### src/rtl/plru_tracker_pkg.sv
// -----------------------------------------------------------------------------
// plru_tracker_pkg
//   Shared types and constants for the 4-way tree pseudo-LRU tracker.
//   lc3b_plru  : 3-bit victim-pointer tree state
//                [0]=1 victim in {a,b}, 0 victim in {c,d}
//                [1]=1 victim a else b, [2]=1 victim c else d
//   lc3b_way   : 2-bit way number, 0=a 1=b 2=c 3=d
//   PLRU_RESET : state every set takes on reset or flush
//   Optional feature macro: LRU_FLUSH_EN (flush sweep FSM; uses sweep_state_e)
// -----------------------------------------------------------------------------
package plru_tracker_pkg;

   typedef logic [2:0] lc3b_plru;
   typedef logic [1:0] lc3b_way;

   localparam lc3b_plru PLRU_RESET = 3'b000;

   localparam lc3b_way WAY_A = 2'd0;
   localparam lc3b_way WAY_B = 2'd1;
   localparam lc3b_way WAY_C = 2'd2;
   localparam lc3b_way WAY_D = 2'd3;

   typedef enum logic {
      SWEEP_IDLE = 1'b0,
      SWEEP_RUN  = 1'b1
   } sweep_state_e;

endpackage

### src/rtl/plru_tracker_if.sv
// -----------------------------------------------------------------------------
// plru_tracker_if
//   Bundles the lookup, access and (optionally) flush signals of plru_tracker.
//   master : cache controller side (drives lookup/access/flush, sees lru/busy)
//   slave  : plru_tracker side
//   Signals:
//     lookup_valid/lookup_set        request the PLRU state of a set
//     lru/lru_valid                  state of the set looked up last cycle
//     access_valid/access_set/way    hit or fill touching one way of a set
//     flush_req/busy                 only with LRU_FLUSH_EN defined
// -----------------------------------------------------------------------------
interface plru_tracker_if
   import plru_tracker_pkg::*;
#(
   parameter int NUM_SETS = 8
);
   localparam int INDEX_W = $clog2(NUM_SETS);

   logic               lookup_valid;
   logic [INDEX_W-1:0] lookup_set;
   lc3b_plru           lru;
   logic               lru_valid;
   logic               access_valid;
   logic [INDEX_W-1:0] access_set;
   lc3b_way            access_way;
`ifdef LRU_FLUSH_EN
   logic               flush_req;
   logic               busy;
`endif

   modport master (
      output lookup_valid, lookup_set, access_valid, access_set, access_way,
`ifdef LRU_FLUSH_EN
      output flush_req,
      input  busy,
`endif
      input  lru, lru_valid
   );

   modport slave (
      input  lookup_valid, lookup_set, access_valid, access_set, access_way,
`ifdef LRU_FLUSH_EN
      input  flush_req,
      output busy,
`endif
      output lru, lru_valid
   );

endinterface

### src/rtl/plru_tracker_next.sv
// -----------------------------------------------------------------------------
// plru_next
//   Combinational PLRU next-state: points the tree away from the touched way;
//   the bit belonging to the untouched pair keeps its value.
//   cur_i : current set state
//   way_i : way being touched
//   nxt_o : state after the touch
// -----------------------------------------------------------------------------
module plru_next
   import plru_tracker_pkg::*;
(
   input  lc3b_plru cur_i,
   input  lc3b_way  way_i,
   output lc3b_plru nxt_o
);

   always_comb begin
      // NOTE: every output gets a default before the case so no path can leave
      // it unassigned and infer a latch.
      nxt_o = cur_i;
      unique case (way_i)
         WAY_A: begin nxt_o[0] = 1'b0; nxt_o[1] = 1'b0; end
         WAY_B: begin nxt_o[0] = 1'b0; nxt_o[1] = 1'b1; end
         WAY_C: begin nxt_o[0] = 1'b1; nxt_o[2] = 1'b0; end
         WAY_D: begin nxt_o[0] = 1'b1; nxt_o[2] = 1'b1; end
      endcase
   end

endmodule

### src/rtl/plru_tracker.sv
// -----------------------------------------------------------------------------
// plru_tracker
//   Per-set 3-bit tree pseudo-LRU state for a 4-way cache. A lookup returns the
//   set's state one cycle later on lru/lru_valid; a hit or fill updates the set.
//   A lookup colliding with an access to the same set sees the updated state.
//   Ports:
//     clk    rising-edge clock
//     rst_n  asynchronous active-low reset
//     bus    plru_tracker_if.slave (lookup, access, lru result, flush/busy)
//   Optional feature macro: LRU_FLUSH_EN adds flush_req/busy and a sweep FSM
//   that clears one set per cycle for NUM_SETS cycles.
// -----------------------------------------------------------------------------
module plru_tracker
   import plru_tracker_pkg::*;
#(
   parameter  int NUM_SETS = 8,
   localparam int INDEX_W  = $clog2(NUM_SETS)
) (
   input logic           clk,
   input logic           rst_n,
   plru_tracker_if.slave bus
);

   lc3b_plru state_q [NUM_SETS];
   lc3b_plru state_d [NUM_SETS];
   lc3b_plru acc_next;
   lc3b_plru lru_q, lru_d;
   logic     lru_valid_q, lru_valid_d;
   logic     sweep_active;
   logic     acc_en, lk_en;

   plru_next u_next (
      .cur_i (state_q[bus.access_set]),
      .way_i (bus.access_way),
      .nxt_o (acc_next)
   );

`ifdef LRU_FLUSH_EN
   sweep_state_e       fsm_q;
   logic [INDEX_W-1:0] cnt_q;
   logic               busy_q;

   // Sweep FSM: busy is registered so it rises the cycle after flush_req and
   // stays high for exactly NUM_SETS cycles, one set cleared per cycle.
   always_ff @(posedge clk or negedge rst_n) begin
      if (!rst_n) begin
         fsm_q  <= SWEEP_IDLE;
         cnt_q  <= '0;
         busy_q <= 1'b0;
      end else begin
         unique case (fsm_q)
            SWEEP_IDLE: begin
               if (bus.flush_req) begin
                  fsm_q  <= SWEEP_RUN;
                  cnt_q  <= '0;
                  busy_q <= 1'b1;
               end
            end
            SWEEP_RUN: begin
               if (cnt_q == INDEX_W'(NUM_SETS - 1)) begin
                  fsm_q  <= SWEEP_IDLE;
                  cnt_q  <= '0;
                  busy_q <= 1'b0;
               end else begin
                  cnt_q <= cnt_q + INDEX_W'(1);
               end
            end
         endcase
      end
   end

   assign sweep_active = busy_q;
   assign bus.busy     = busy_q;
`else
   assign sweep_active = 1'b0;
`endif

   // Accesses and lookups are both locked out while the sweep owns the array.
   assign acc_en = bus.access_valid & ~sweep_active;
   assign lk_en  = bus.lookup_valid & ~sweep_active;

   always_comb begin
      state_d = state_q;
      if (acc_en) begin
         state_d[bus.access_set] = acc_next;
      end
`ifdef LRU_FLUSH_EN
      if (busy_q) begin
         state_d[cnt_q] = PLRU_RESET;
      end
`endif
      lru_valid_d = lk_en;
      lru_d       = lru_q;
      if (lk_en) begin
         // Write-through bypass: a same-cycle access to the looked-up set is
         // visible in the result.
         lru_d = (acc_en && (bus.lookup_set == bus.access_set)) ? acc_next
                                                               : state_q[bus.lookup_set];
      end
   end

   always_ff @(posedge clk or negedge rst_n) begin
      if (!rst_n) begin
         // NOTE: the state array is flop-based and must read PLRU_RESET right
         // after reset, so it is cleared here like any other register.
         state_q     <= '{default: PLRU_RESET};
         lru_q       <= PLRU_RESET;
         lru_valid_q <= 1'b0;
      end else begin
         // NOTE: sequential state uses non-blocking assignments only, so all
         // registers update together from pre-edge values.
         state_q     <= state_d;
         lru_q       <= lru_d;
         lru_valid_q <= lru_valid_d;
      end
   end

   assign bus.lru       = lru_q;
   assign bus.lru_valid = lru_valid_q;

endmodule

### src/flat_wrapper.sv
// flat-port wrapper written by rule: the top's interface ports become plain ports
module plru_tracker_flat import plru_tracker_pkg::*;
#(
   parameter  int NUM_SETS = 8,
   localparam int INDEX_W  = $clog2(NUM_SETS)
)
  (clk, rst_n, bus_lookup_valid, bus_lookup_set, bus_access_valid, bus_access_set, bus_access_way, bus_lru, bus_lru_valid);
  plru_tracker_if #(.NUM_SETS(NUM_SETS)) bus_i ();
  input logic clk;
  input logic rst_n;
  input wire logic [$bits(bus_i.lookup_valid)-1:0] bus_lookup_valid;
  input wire logic [$bits(bus_i.lookup_set)-1:0] bus_lookup_set;
  input wire logic [$bits(bus_i.access_valid)-1:0] bus_access_valid;
  input wire logic [$bits(bus_i.access_set)-1:0] bus_access_set;
  input wire logic [$bits(bus_i.access_way)-1:0] bus_access_way;
  output wire logic [$bits(bus_i.lru)-1:0] bus_lru;
  output wire logic [$bits(bus_i.lru_valid)-1:0] bus_lru_valid;
  assign bus_i.lookup_valid = bus_lookup_valid;
  assign bus_i.lookup_set = bus_lookup_set;
  assign bus_i.access_valid = bus_access_valid;
  assign bus_i.access_set = bus_access_set;
  assign bus_i.access_way = bus_access_way;
  assign bus_lru = bus_i.lru;
  assign bus_lru_valid = bus_i.lru_valid;
  plru_tracker #(.NUM_SETS(NUM_SETS)) u_core (.clk(clk), .rst_n(rst_n), .bus(bus_i));
endmodule
### config.mk
export PLATFORM = ihp-sg13g2
export DESIGN_NAME = plru_tracker_flat
export DESIGN_NICKNAME = d
export VERILOG_FILES = /design/src/rtl/plru_tracker_pkg.sv /design/src/rtl/plru_tracker_if.sv /design/src/rtl/plru_tracker_next.sv /design/src/rtl/plru_tracker.sv /design/src/flat_wrapper.sv
export SDC_FILE = /design/constraint.sdc
export NUM_CORES = 1
export LEC_CHECK = 0
export ABC_AREA = 1
export BUFFER_PORTS_ARGS = -buffer_cell sg13g2_buf_4
export CORE_UTILIZATION = 59
export DETAILED_ROUTE_END_ITERATION = 6
export PLACE_DENSITY = 0.81
export SYNTH_ARGS = -nofsm -noshare
export SYNTH_HDL_FRONTEND = slang
export SYNTH_SLANG_ARGS = --single-unit
### constraint.sdc
create_clock -name clk -period 1.4 [get_ports clk]
set_clock_uncertainty 0.15 [all_clocks]
set_input_delay 0.14 -clock clk [delete_from_list [all_inputs] [get_ports clk]]
set_output_delay 0.14 -clock clk [all_outputs]
set_load 0.02 [all_outputs]
==> results of run 1 <==
[stage by stage]
| step | instances | hold WS (ns) |
|---|---|---|
| after floorplan | 223 | 0.0222 |
| after global placement | 245 | 0.0849 |
| after detailed placement | 245 | 0.0853 |
| after CTS | 253 | 0.0998 |
| after global routing | 253 | 0.108 |
| final | 253 | 0.104 |
[timing repair]
| item | 4_1_cts | 5_1_grt |
|---|---|---|
| resized for setup | 0 | 0 |
| setup endpoints to repair | 0 | 0 |
| hold endpoints to repair | 5 | 0 |
| hold buffers | 3 | 0 |
[sequential cells by signal, summed over array words and instances (netlist names)]
register              flops
u_core.state_q           24
u_core.bus.lru            3
u_core.bus.lru_valid      1
[layout make-up]
class / instances / area (sq um)
Multi-Input combinational cell: 161 / 1320
Sequential cell: 28 / 1370
Fill cell: 260 / 1510
Clock buffer: 5 / 72.6
Inverter: 29 / 167
Timing Repair Buffer: 30 / 354
[power groups by stage]
| stage | logic, mW | clock network [mW] | registers, mW |
|---|---|---|---|
| 2_1_floorplan | 0.206 | 0 | 1.34 |
| 3_3_place_gp | 0.303 | 0 | 1.35 |
| 3_5_place_dp | 0.311 | 0 | 1.35 |
| 4_1_cts | 0.321 | 0.295 | 1.34 |
| 5_1_grt | 0.371 | 0.322 | 1.35 |
| 6_report | 0.322 | 0.290 | 1.34 |
[cell usage in the layout (no fill, tap or decap), drive strengths merged]
master,count
nand2b,1
nand3,20
o21ai,28
xor2,1
inv,29
nand2,60
buf,32
nor4,1
nor2b,2
dfrbpq,28
a21oi,14
dlygate4sd3,3
nor2,34
[cell families after synthesis]
group / share of synthesized area
compound gates: 0.128
simple gates: 0.312
xor+xnor: 0.00489
buf+inv: 0.0929
flops: 0.462
[worst min-delay path by stage]
stage                            from                    to  cells past startpoint
floorplan            bus_lookup_valid  u_core.bus.lru_valid                      0
global placement     bus_lookup_valid  u_core.bus.lru_valid                      1
detailed placement   bus_lookup_valid  u_core.bus.lru_valid                      1
CTS                 bus_access_way[0]     u_core.bus.lru[2]                      5
global route        bus_access_way[0]     u_core.bus.lru[1]                      5
finish              bus_access_way[0]     u_core.bus.lru[2]                      5
[layer usage]
| layer | global-route usage | wire, microns | share of wire | vias to the layer above |
|---|---|---|---|---|
| Metal4 | 0.000438 | 256 | 0.046 | 0 |
| Metal5 | 0 | 0 | 0 | - |
| Metal2 | 0.209 | 2960 | 0.53 | 655 |
| Metal1 | - | - | - | 793 |
| Metal3 | 0.109 | 2370 | 0.42 | 44 |
[worst reg2reg max path: stages (launching register included)]
cell      delay (ns)
dfrbpq_1        0.21
nand3_1         0.08
nor2b_1         0.08
nand2_1         0.06
nand3_1         0.12
nand2_2         0.14
nand2_1         0.08
o21ai_1         0.05
==> reports/qor.yml, run 1 <==
drtPass1Iterations: 4
grt_first_pass_wirelength_mm: 9.22
fin_crit_sh: 0.804
start_util: 0.619
antenna_found_initial: 0
post-place-ws_ns: 0.119
num_antenna_cells: 0
routed_wl_mm: 5.59
fmax_mhz: 888
finalMaxSlewViolations: 0
slew_headroom: 0.874
setup_violations: 0
synthesis.nets: 235
synth.top_cell.area_share: 0.462
post-route-drc-count: 0
synthTopCellsByArea: "dfrbpq_1 (46%), nand2_1 (14%), o21ai_1 (8.6%), nor2_1 (8.1%), nand3_1 (6.1%)"
grt_max_degree: 9
detail_route.wl_per_cell_microns: 22.1
netlist_instances: 223
vias: 1492
io_pins: 16
setup_ws_ns: 0.274
drt_iter0_drc: 147
r2r_setup_slack_ns: 0.29
cts_tree: "done"
numPortBuffers: 15
taps: 0
yosysMostFrequentCell: "nand2_1"
status: "finished, final reports clean"
p_sw_frac: 0.209
overflow: 0
cp_cell_sequence: "buf_4 -> buf_1 -> nand2_2 -> nor2_1 -> nor2_1 -> nand2_1 -> nand3_1 -> nand2_2 -> nand2_1 -> o21ai_1"
clock_sink_count: 28
worst-path-stages: 10
critPathRequiredTime_ns: 1.31
drv_fanout: 0
avgViaCountPerCell: 5.90
crit_family: "simple AND/OR/NAND/NOR gates"
start_kind: "input port"
power.switching_mw: 0.406
finalNetCount: 267
clkTransAtPathRegs_ns: 0.04
crit_slowest_cell: "nand2_2"
worst_pin_slew_ns: 0.315
fp.dieArea_sq_um: 11200
grt_pass1_vias: 1484
finalSetupTns_ns: 0
cts_buffer_depth: 2
ys.flop_type: "dfrbpq_1"
drtAntennaViolNets: 0
startpoint: "bus_access_set[1]"
die_y_microns: 106
synthToLayoutAreaGrowth_pct: 10.7
p_leak_nw: 108
insertion_delay_ns: 0.20
htreeDepth: 2
post_route_cells_drive_above_1_share: 0.111
p_clk_frac: 0.149
ys_ff_latch: 28
die_w_microns: 106
min_period_ns: 1.13
end_kind: "flip-flop"
internal_power_mw: 1.54
max_stage_delay_ns: 0.14
final_area_sq_um: 3290
post-cts-setup-buffer-count: 0
path_class: "in -> reg"
cts_made_buffers: 5
dp_hpwl_mm: 4.17
synth_commonest_cells: "nand2_1 (57), nor2_1 (33), dfrbpq_1 (28), o21ai_1 (28), inv_1 (26)"
synth_top_cell_by_area: "dfrbpq_1"
ys_seq_area_frac: 0.462
finalHoldViolCount: 0
syn_area_sq_um: 2970
cellPowerDensity_nw_per_um2: 592
crit_arrival_ns: 1.04
p_seq_frac: 0.686
r2r-start: "u_core.state_q[8]"
utilization: 0.685
rsz0062_at_grt: "false"
core-area_sq_um: 4800
place.gp.congestion: 0.451
num_rows: 18
place_area_sq_um: 3170
syn_avg_cell_area_sq_um: 13.3
combinationalPowerShare: 0.165
max-cap-violations: 0
hold_class: "in -> reg"
cp-endpoint: "u_core.state_q[5]"
ir_drop_v: 0.00670
path_buf_inv: 2
ys_types: 19
gr-usage-all-layers: 0.0764
ys_warn_count: 1
root_buffer: "buf_4"
power.total_mw: 1.95
r2r_cells: 7
r2r-end: "u_core.state_q[5]"
path_max_fanout: 8
(Power assumes the default switching activity.)
==> run 2: changes to the inputs <==
--- a/config.mk
+++ b/config.mk
@@ -5,11 +5,11 @@
 export SDC_FILE = /design/constraint.sdc
 export NUM_CORES = 1
 export LEC_CHECK = 0
-export ABC_AREA = 1
+export ABC_AREA = 0
 export BUFFER_PORTS_ARGS = -buffer_cell sg13g2_buf_4
-export CORE_UTILIZATION = 59
+export CORE_UTILIZATION = 52
 export DETAILED_ROUTE_END_ITERATION = 6
-export PLACE_DENSITY = 0.81
+export PLACE_DENSITY = 0.76
 export SYNTH_ARGS = -nofsm -noshare
 export SYNTH_HDL_FRONTEND = slang
 export SYNTH_SLANG_ARGS = --single-unit
==> constraint.sdc (replaced) <==
create_clock -name clk -period 0.98 [get_ports clk]
set_clock_uncertainty 0.15 [all_clocks]
set_input_delay 0.098 -clock clk [delete_from_list [all_inputs] [get_ports clk]]
set_output_delay 0.098 -clock clk [all_outputs]
set_load 0.02 [all_outputs]
==> run 2 against run 1 <==
- the run now ends with setup timing unresolved
- critical path depth down 5
- cell count shrank 36%
- sequential share of layout area down 0.24 points
- largest power group unchanged
- highest routed layer unchanged
==> reports/qor.yml, run 2 <==
grt_first_pass_wirelength_mm: 7.18  # -22%
grt_use_metal4: 0.000852  # +0.000413
path_max_fanout: 2  # -6
place_area_sq_um: 3200  # +0.92%
r2r-start: "u_core.state_q[19]"
taps: 0  # unchanged
root_buffer: "buf_4"
ir_drop_v: 0.00996  # +49%
syn_area_sq_um: 2710  # -8.8%
synthToLayoutAreaGrowth_pct: 23.0
regMostFlops: "u_core.state_q"
metal4_length_microns: 128  # -50%
core-area_sq_um: 4870  # +1.4%
finalNetCount: 175  # -34%
ys.flop_type: "dfrbpq_1"
gr-usage-all-layers: 0.0595  # -0.0169
post-route-drc-count: 0  # unchanged
io_pins: 16  # unchanged
num_rows: 18  # unchanged
grt_use_metal3: 0.0919  # -0.0172
wl_metal2_mm: 2.37  # -20%
yosysMostFrequentCell: "mux2_1"
fin_crit_sh: 1.16
worst_pin_slew_ns: 0.188  # -0.127 ns
routed_wl_mm: 4.49  # -20%
antenna_found_initial: 0  # unchanged
cellPowerDensity_nw_per_um2: 1080  # +82%
drv_fanout: 0  # unchanged
stdcell_count: 161  # -36%
cts_tree: "done"
fillers: 219  # -16%
dpl.cell_count: 151  # -38%
largest_reg_flops: 24  # unchanged
post-place-ws_ns: -0.261  # -0.380 ns
grtUsagemetal2: 0.152  # -0.0562
numPortBuffers: 15  # unchanged
place.gp.congestion: 0.450  # -0.31%
grt_pass1_vias: 1121  # -24%
mostFrequentLayoutCells: "mux2_1 (43), buf_1 (27), buf_4 (22), dfrbpq_1 (22), buf_2 (11)"
rsz0062_at_grt: "true"
p_leak_nw: 121  # +12%
num_antenna_cells: 0  # unchanged
htreeDepth: 2  # unchanged
ys_seq_area_frac: 0.506  # +0.0445
start_util: 0.557  # -0.0620
end_kind: "flip-flop"
critPathRequiredTime_ns: 0.91  # -0.40 ns
hold_class: "in -> reg"
whs_ns: 0.0696  # -0.0344 ns
synthTopCellsByArea: "dfrbpq_1 (51%), mux2_1 (29%), mux4_1 (11%), nor2_1 (1.6%), xnor2_1 (1.6%)"
cts_buffer_depth: 2  # unchanged
ys_warn_count: 1  # unchanged
synth_commonest_cells: "mux2_1 (43), dfrbpq_1 (28), mux4_1 (8), nor2_1 (6)"
clock_sink_count: 28  # unchanged
dp_hpwl_mm: 3.76  # -9.8%
overflow: 0  # unchanged
fmax_mhz: 880
ys_types: 13  # -6
netlist_instances: 104  # -53%
synth_top_cell_by_area: "dfrbpq_1"
detail_route.wl_per_cell_microns: 27.9  # +26%
setup_violations: 19  # +19
crit_arrival_ns: 1.06  # +0.02 ns
drtPass1Iterations: 4  # unchanged
global_route.peak_usage_layer: "Metal2"
slew_headroom: 0.925  # +0.0506
grt_max_degree: 9  # unchanged
status: "finished, violations left"
clkTransAtPathRegs_ns: 0.05  # about the same
synth.top_cell.area_share: 0.506  # +0.0445
hold_start: "bus_access_way[1]"
avgViaCountPerCell: 6.25  # +6.1%
setup_ws_ns: -0.156  # -0.430 ns
die_y_microns: 107  # +1.2%
final_area_sq_um: 3330  # +1.4%
fp.dieArea_sq_um: 11500  # +2.3%
utilization: 0.685  # about the same
max-cap-violations: 0  # unchanged
syn_avg_cell_area_sq_um: 26.0  # +96%
vias: 1007  # -33%
cts_made_buffers: 5  # unchanged
drt_iter0_drc: 22  # -85%
violations: "setup timing"
power.total_mw: 3.60  # +85%
ys_ff_latch: 28  # unchanged
metal3WireLength_mm: 2.00  # -16%
insertion_delay_ns: 0.19  # about the same
finalHoldViolCount: 0  # unchanged
startpoint: "u_core.state_q[19]"
finalMaxSlewViolations: 0  # unchanged
final_common_cell: "mux2_1"
finalSetupTns_ns: -2.50  # -2.50 ns
min_period_ns: 1.14
start_kind: "flip-flop"
drtAntennaViolNets: 0  # unchanged
die_w_microns: 107  # +1.2%
path_class: "reg -> reg"
post_route_cells_drive_above_1_share: 0.255  # +0.144
synthesis.nets: 116  # -51%
-- run 2: cell types whose count changed after synthesis, moves of 3 or more --
cell,before,now
buf_1,1,4
nor2_1,33,6
mux2_1,0,43
xnor2_1,0,3
o21ai_1,28,0
nand2_2,3,0
a21oi_1,14,0
nand3_1,20,1
nand2_1,57,2
nand2b_1,1,4
inv_1,26,0
mux4_1,0,8
-- run 2: final timing paths --
path,slack (ns),cells after the start,end
max,-0.16,5,u_core.bus.lru[1]
min,0.07,3,u_core.bus.lru[0]
max reg2reg,-0.16,5,u_core.bus.lru[1]
min reg2reg,0.17,1,u_core.bus.lru[2]
max in group asynchronous,0.09,3,u_core.state_q[20]
min in group asynchronous,0.33,2,u_core.state_q[6]
-- run 2: where the power goes --
part | total [mW] | internal [mW] | switching [mW]
Sequential | 2.22 | 2.08 | 0.134
Clock | 0.403 | 0.189 | 0.214
Combinational | 0.977 | 0.624 | 0.354
-- run 2: cell type report --
cell class	instances	area, sq um	area share
timing repair buffer	59	622	0.187
multi-input combinational	69	1260	0.377
clock buffer	5	72.6	0.0218
sequential	28	1380	0.415
-- run 2: worst max-delay path, stage by stage, from the launching register on --
cell and delay [ns]:
dfrbpq_1 0.20, mux2_1 0.12, mux4_1 0.19, mux2_1 0.13
mux2_1 0.12, mux2_1 0.12
-- run 2: cells by family after synthesis --
kind of cell              share of synthesized area
buffers and inverters                        0.0301
muxes                                         0.401
and+or+nand+nor                              0.0469
xor gates and xnor gates                     0.0161
DFF                                           0.506
-- run 2: layer usage --
| layer | up-vias | share of wire |
|---|---|---|
| Metal1 | 531 | - |
| Metal2 | 460 | 0.53 |
| Metal3 | 16 | 0.44 |
| Metal4 | 0 | 0.029 |
| Metal5 | - | 0 |
-- run 2: timing repair --
item                                    CTS  global route
resized for setup                         3             3
hold endpoints to repair                  8             0
hold buffers                              2             0
endpoints found under the setup margin   19            19
setup buffers                             3             0
==> run 3: changes to the inputs <==
--- a/config.mk
+++ b/config.mk
@@ -7,9 +7,11 @@
 export LEC_CHECK = 0
 export ABC_AREA = 0
 export BUFFER_PORTS_ARGS = -buffer_cell sg13g2_buf_4
-export CORE_UTILIZATION = 52
+export CORE_UTILIZATION = 53
 export DETAILED_ROUTE_END_ITERATION = 6
-export PLACE_DENSITY = 0.76
+export PLACE_DENSITY = 0.77
+export SLEW_MARGIN = 25
 export SYNTH_ARGS = -nofsm -noshare
 export SYNTH_HDL_FRONTEND = slang
+export SYNTH_HIERARCHICAL = 1
 export SYNTH_SLANG_ARGS = --single-unit
==> run 3 against run 2 <==
- sequential share of layout area is 0.78 points higher
- non-clock buffer count did not move
- final area fell by 2.2%
- largest power group unchanged
- the flow still finishes with violations (setup timing)
- via count rose by 2.4%
- critical path type unchanged
- worst hold slack gained 0.0092 ns
- worst setup slack worse by 0.017 ns
==> reports/qor.yml, run 3 <==
status: "finished, violations left"
violations: "setup timing"
startpoint: "u_core/state_q[4]"
dpl.cell_count: 149  # -1.3%
cp_cell_sequence: "mux4_1 -> mux2_2 -> mux2_1 -> mux2_1 -> mux2_1"
die_w_microns: 108  # +1.2%
die_y_microns: 108  # +1.2%
crit_family: "multiplexers"
vias: 1031  # +2.4%
overflow: 0  # unchanged
whs_ns: 0.0788  # +0.00920 ns
r2r_setup_slack_ns: -0.17  # -0.02 ns
cts_made_buffers: 5  # unchanged
core-area_sq_um: 5240  # +7.7%
utilization: 0.622  # -0.0631
final_common_cell: "mux2_1"
start_util: 0.545  # -0.0113
hold_class: "in -> reg"
setup_violations: 19  # unchanged
cellPowerDensity_nw_per_um2: 1100  # +2.0%
stdcell_count: 157  # -2.5%
drtPass1Iterations: 4  # unchanged
timing.critical_path.mode_cell: "mux2_1"
grt_pass1_vias: 1097  # -2.1%
regMostFlops: "u_core/state_q"
syn_avg_cell_area_sq_um: 27.7  # +6.5%
detail_route.wl_per_cell_microns: 29.8  # +6.7%
finalMaxSlewViolations: 0  # unchanged
slew_headroom: 0.908  # -0.0175
start_kind: "flip-flop"
netlist_instances: 103  # -0.96%
p_leak_nw: 149  # +24%
ys_warn_count: 5  # +4
fp.dieArea_sq_um: 11800  # +2.4%
cts_tree: "done"
antenna_found_initial: 0  # unchanged
path_buf_inv: 0  # unchanged
worst-path-stages: 5  # unchanged
critPathRequiredTime_ns: 0.91  # about the same
syn_area_sq_um: 2860  # +5.5%
mostFrequentLayoutCells: "mux2_1 (36), buf_1 (33), dfrbpq_1 (25), buf_4 (23), mux4_1 (10)"
rsz0062_at_grt: "true"
finalHoldViolCount: 0  # unchanged
numPortBuffers: 15  # unchanged
clkTransAtPathRegs_ns: 0.05  # about the same
p_seq_frac: 0.614  # -0.002
drtAntennaViolNets: 0  # unchanged
power.switching_mw: 0.715  # +1.8%
insertion_delay_ns: 0.20  # about the same
grt_first_pass_wirelength_mm: 7.55  # +5.2%
place_area_sq_um: 3140  # -1.9%
gr-usage-all-layers: 0.0593  # -0.000134
ir_drop_v: 0.00480  # -52%
p_sw_frac: 0.199  # +0.00412
synthToLayoutAreaGrowth_pct: 14.0
fin_crit_sh: 1.18  # +0.0171
worst_pin_slew_ns: 0.232  # +0.0439 ns
fillers: 246  # +12%
combinationalPowerShare: 0.266  # -0.006
clock_sink_count: 28  # unchanged
synthesis.nets: 115  # -0.86%
avgViaCountPerCell: 6.57  # +5.0%
io_pins: 16  # unchanged
crit_slowest_cell: "dfrbpq_2"
cp-endpoint: "u_core/bus.lru[1]"
min_period_ns: 1.15  # +0.0167 ns
post-route-drc-count: 0  # unchanged
grt_max_degree: 9  # unchanged
crit_arrival_ns: 1.08  # +0.02 ns
cts_buffer_depth: 2  # unchanged
drt_iter0_drc: 33  # +50%
setup_ws_ns: -0.173  # -0.0167 ns
r2r-end: "u_core/bus.lru[1]"
r2r-start: "u_core/state_q[4]"
place.gp.congestion: 0.478  # +6.2%
drv_fanout: 0  # unchanged
path_class: "reg -> reg"
final_area_sq_um: 3260  # -2.2%
fmax_mhz: 868  # -1.5%
taps: 0  # unchanged
routed_wl_mm: 4.67  # +4.0%
root_buffer: "buf_4"
max_stage_delay_ns: 0.19  # about the same
path_max_fanout: 2  # unchanged
end_kind: "flip-flop"
internal_power_mw: 2.87  # -0.82%
post_route_cells_drive_above_1_share: 0.210  # -0.0445
r2r_cells: 5  # unchanged
num_rows: 19  # +1
largest_reg_flops: 24  # unchanged
dp_hpwl_mm: 3.73  # -0.77%
htreeDepth: 2  # unchanged
finalNetCount: 171  # -2.3%
num_antenna_cells: 0  # unchanged
p_clk_frac: 0.119  # +0.007
max-cap-violations: 0  # unchanged
-- run 3: worst min-delay path by stage --
stage                       from  slack [ns]  cells after the start                    to
6_report       bus_access_way[1]        0.08                      3     u_core/bus.lru[0]
3_5_place_dp    bus_lookup_valid        0.06                      1  u_core/bus.lru_valid
3_3_place_gp    bus_lookup_valid        0.06                      1  u_core/bus.lru_valid
2_1_floorplan   bus_lookup_valid       -0.02                      0  u_core/bus.lru_valid
5_1_grt        bus_access_way[1]        0.08                      3     u_core/bus.lru[0]
4_1_cts        bus_access_way[1]        0.07                      3     u_core/bus.lru[0]
-- run 3: routing by layer --
layer | GRT usage | up-vias | wire (microns)
Metal1 | - | 524 | -
Metal3 | 0.0914 | 33 | 2010
Metal2 | 0.154 | 474 | 2470
Metal4 | 0 | 0 | 184
Metal5 | 0 | - | 0
-- run 3: through the flow --
stage	setup WS (ns)	setup TNS, ns	power, mW
2_1_floorplan	-0.205	-1.64	2.82
3_5_place_dp	-0.221	-4.20	3.16
4_1_cts	-0.172	-2.58	3.61
3_3_place_gp	-0.193	-3.60	3.12
5_1_grt	-0.218	-3.43	3.75
6_report	-0.173	-2.59	3.59
-- run 3: timing repair --
action	in CTS	in global routing
gates resized for setup	4	0
endpoints found under the setup margin	19	19
setup buffers	1	0
hold buffers	2	0
endpoints found under the hold margin	7	0
pin swaps	0	0
-- run 3: power by group through the flow --
stage	Clock (mW)	Sequential, mW	Combinational (mW)
global placement	0	2.21	0.911
detailed placement	0	2.22	0.937
floorplan	0	2.23	0.595
global route	0.480	2.23	1.04
finish	0.428	2.20	0.954
CTS	0.441	2.20	0.961
-- run 3: layout make-up --
type                       instances  area (sq um)  share of cell area
sequential                        28          1380               0.423
clock buffer                       5          72.6              0.0223
multi-input combinational         65          1220               0.375
timing repair buffer              59           588               0.180
-- run 3: worst min-delay path, stage by stage --
cell and delay (ns):
buf_4 0.08, mux2_1 0.10, mux2_1 0.09
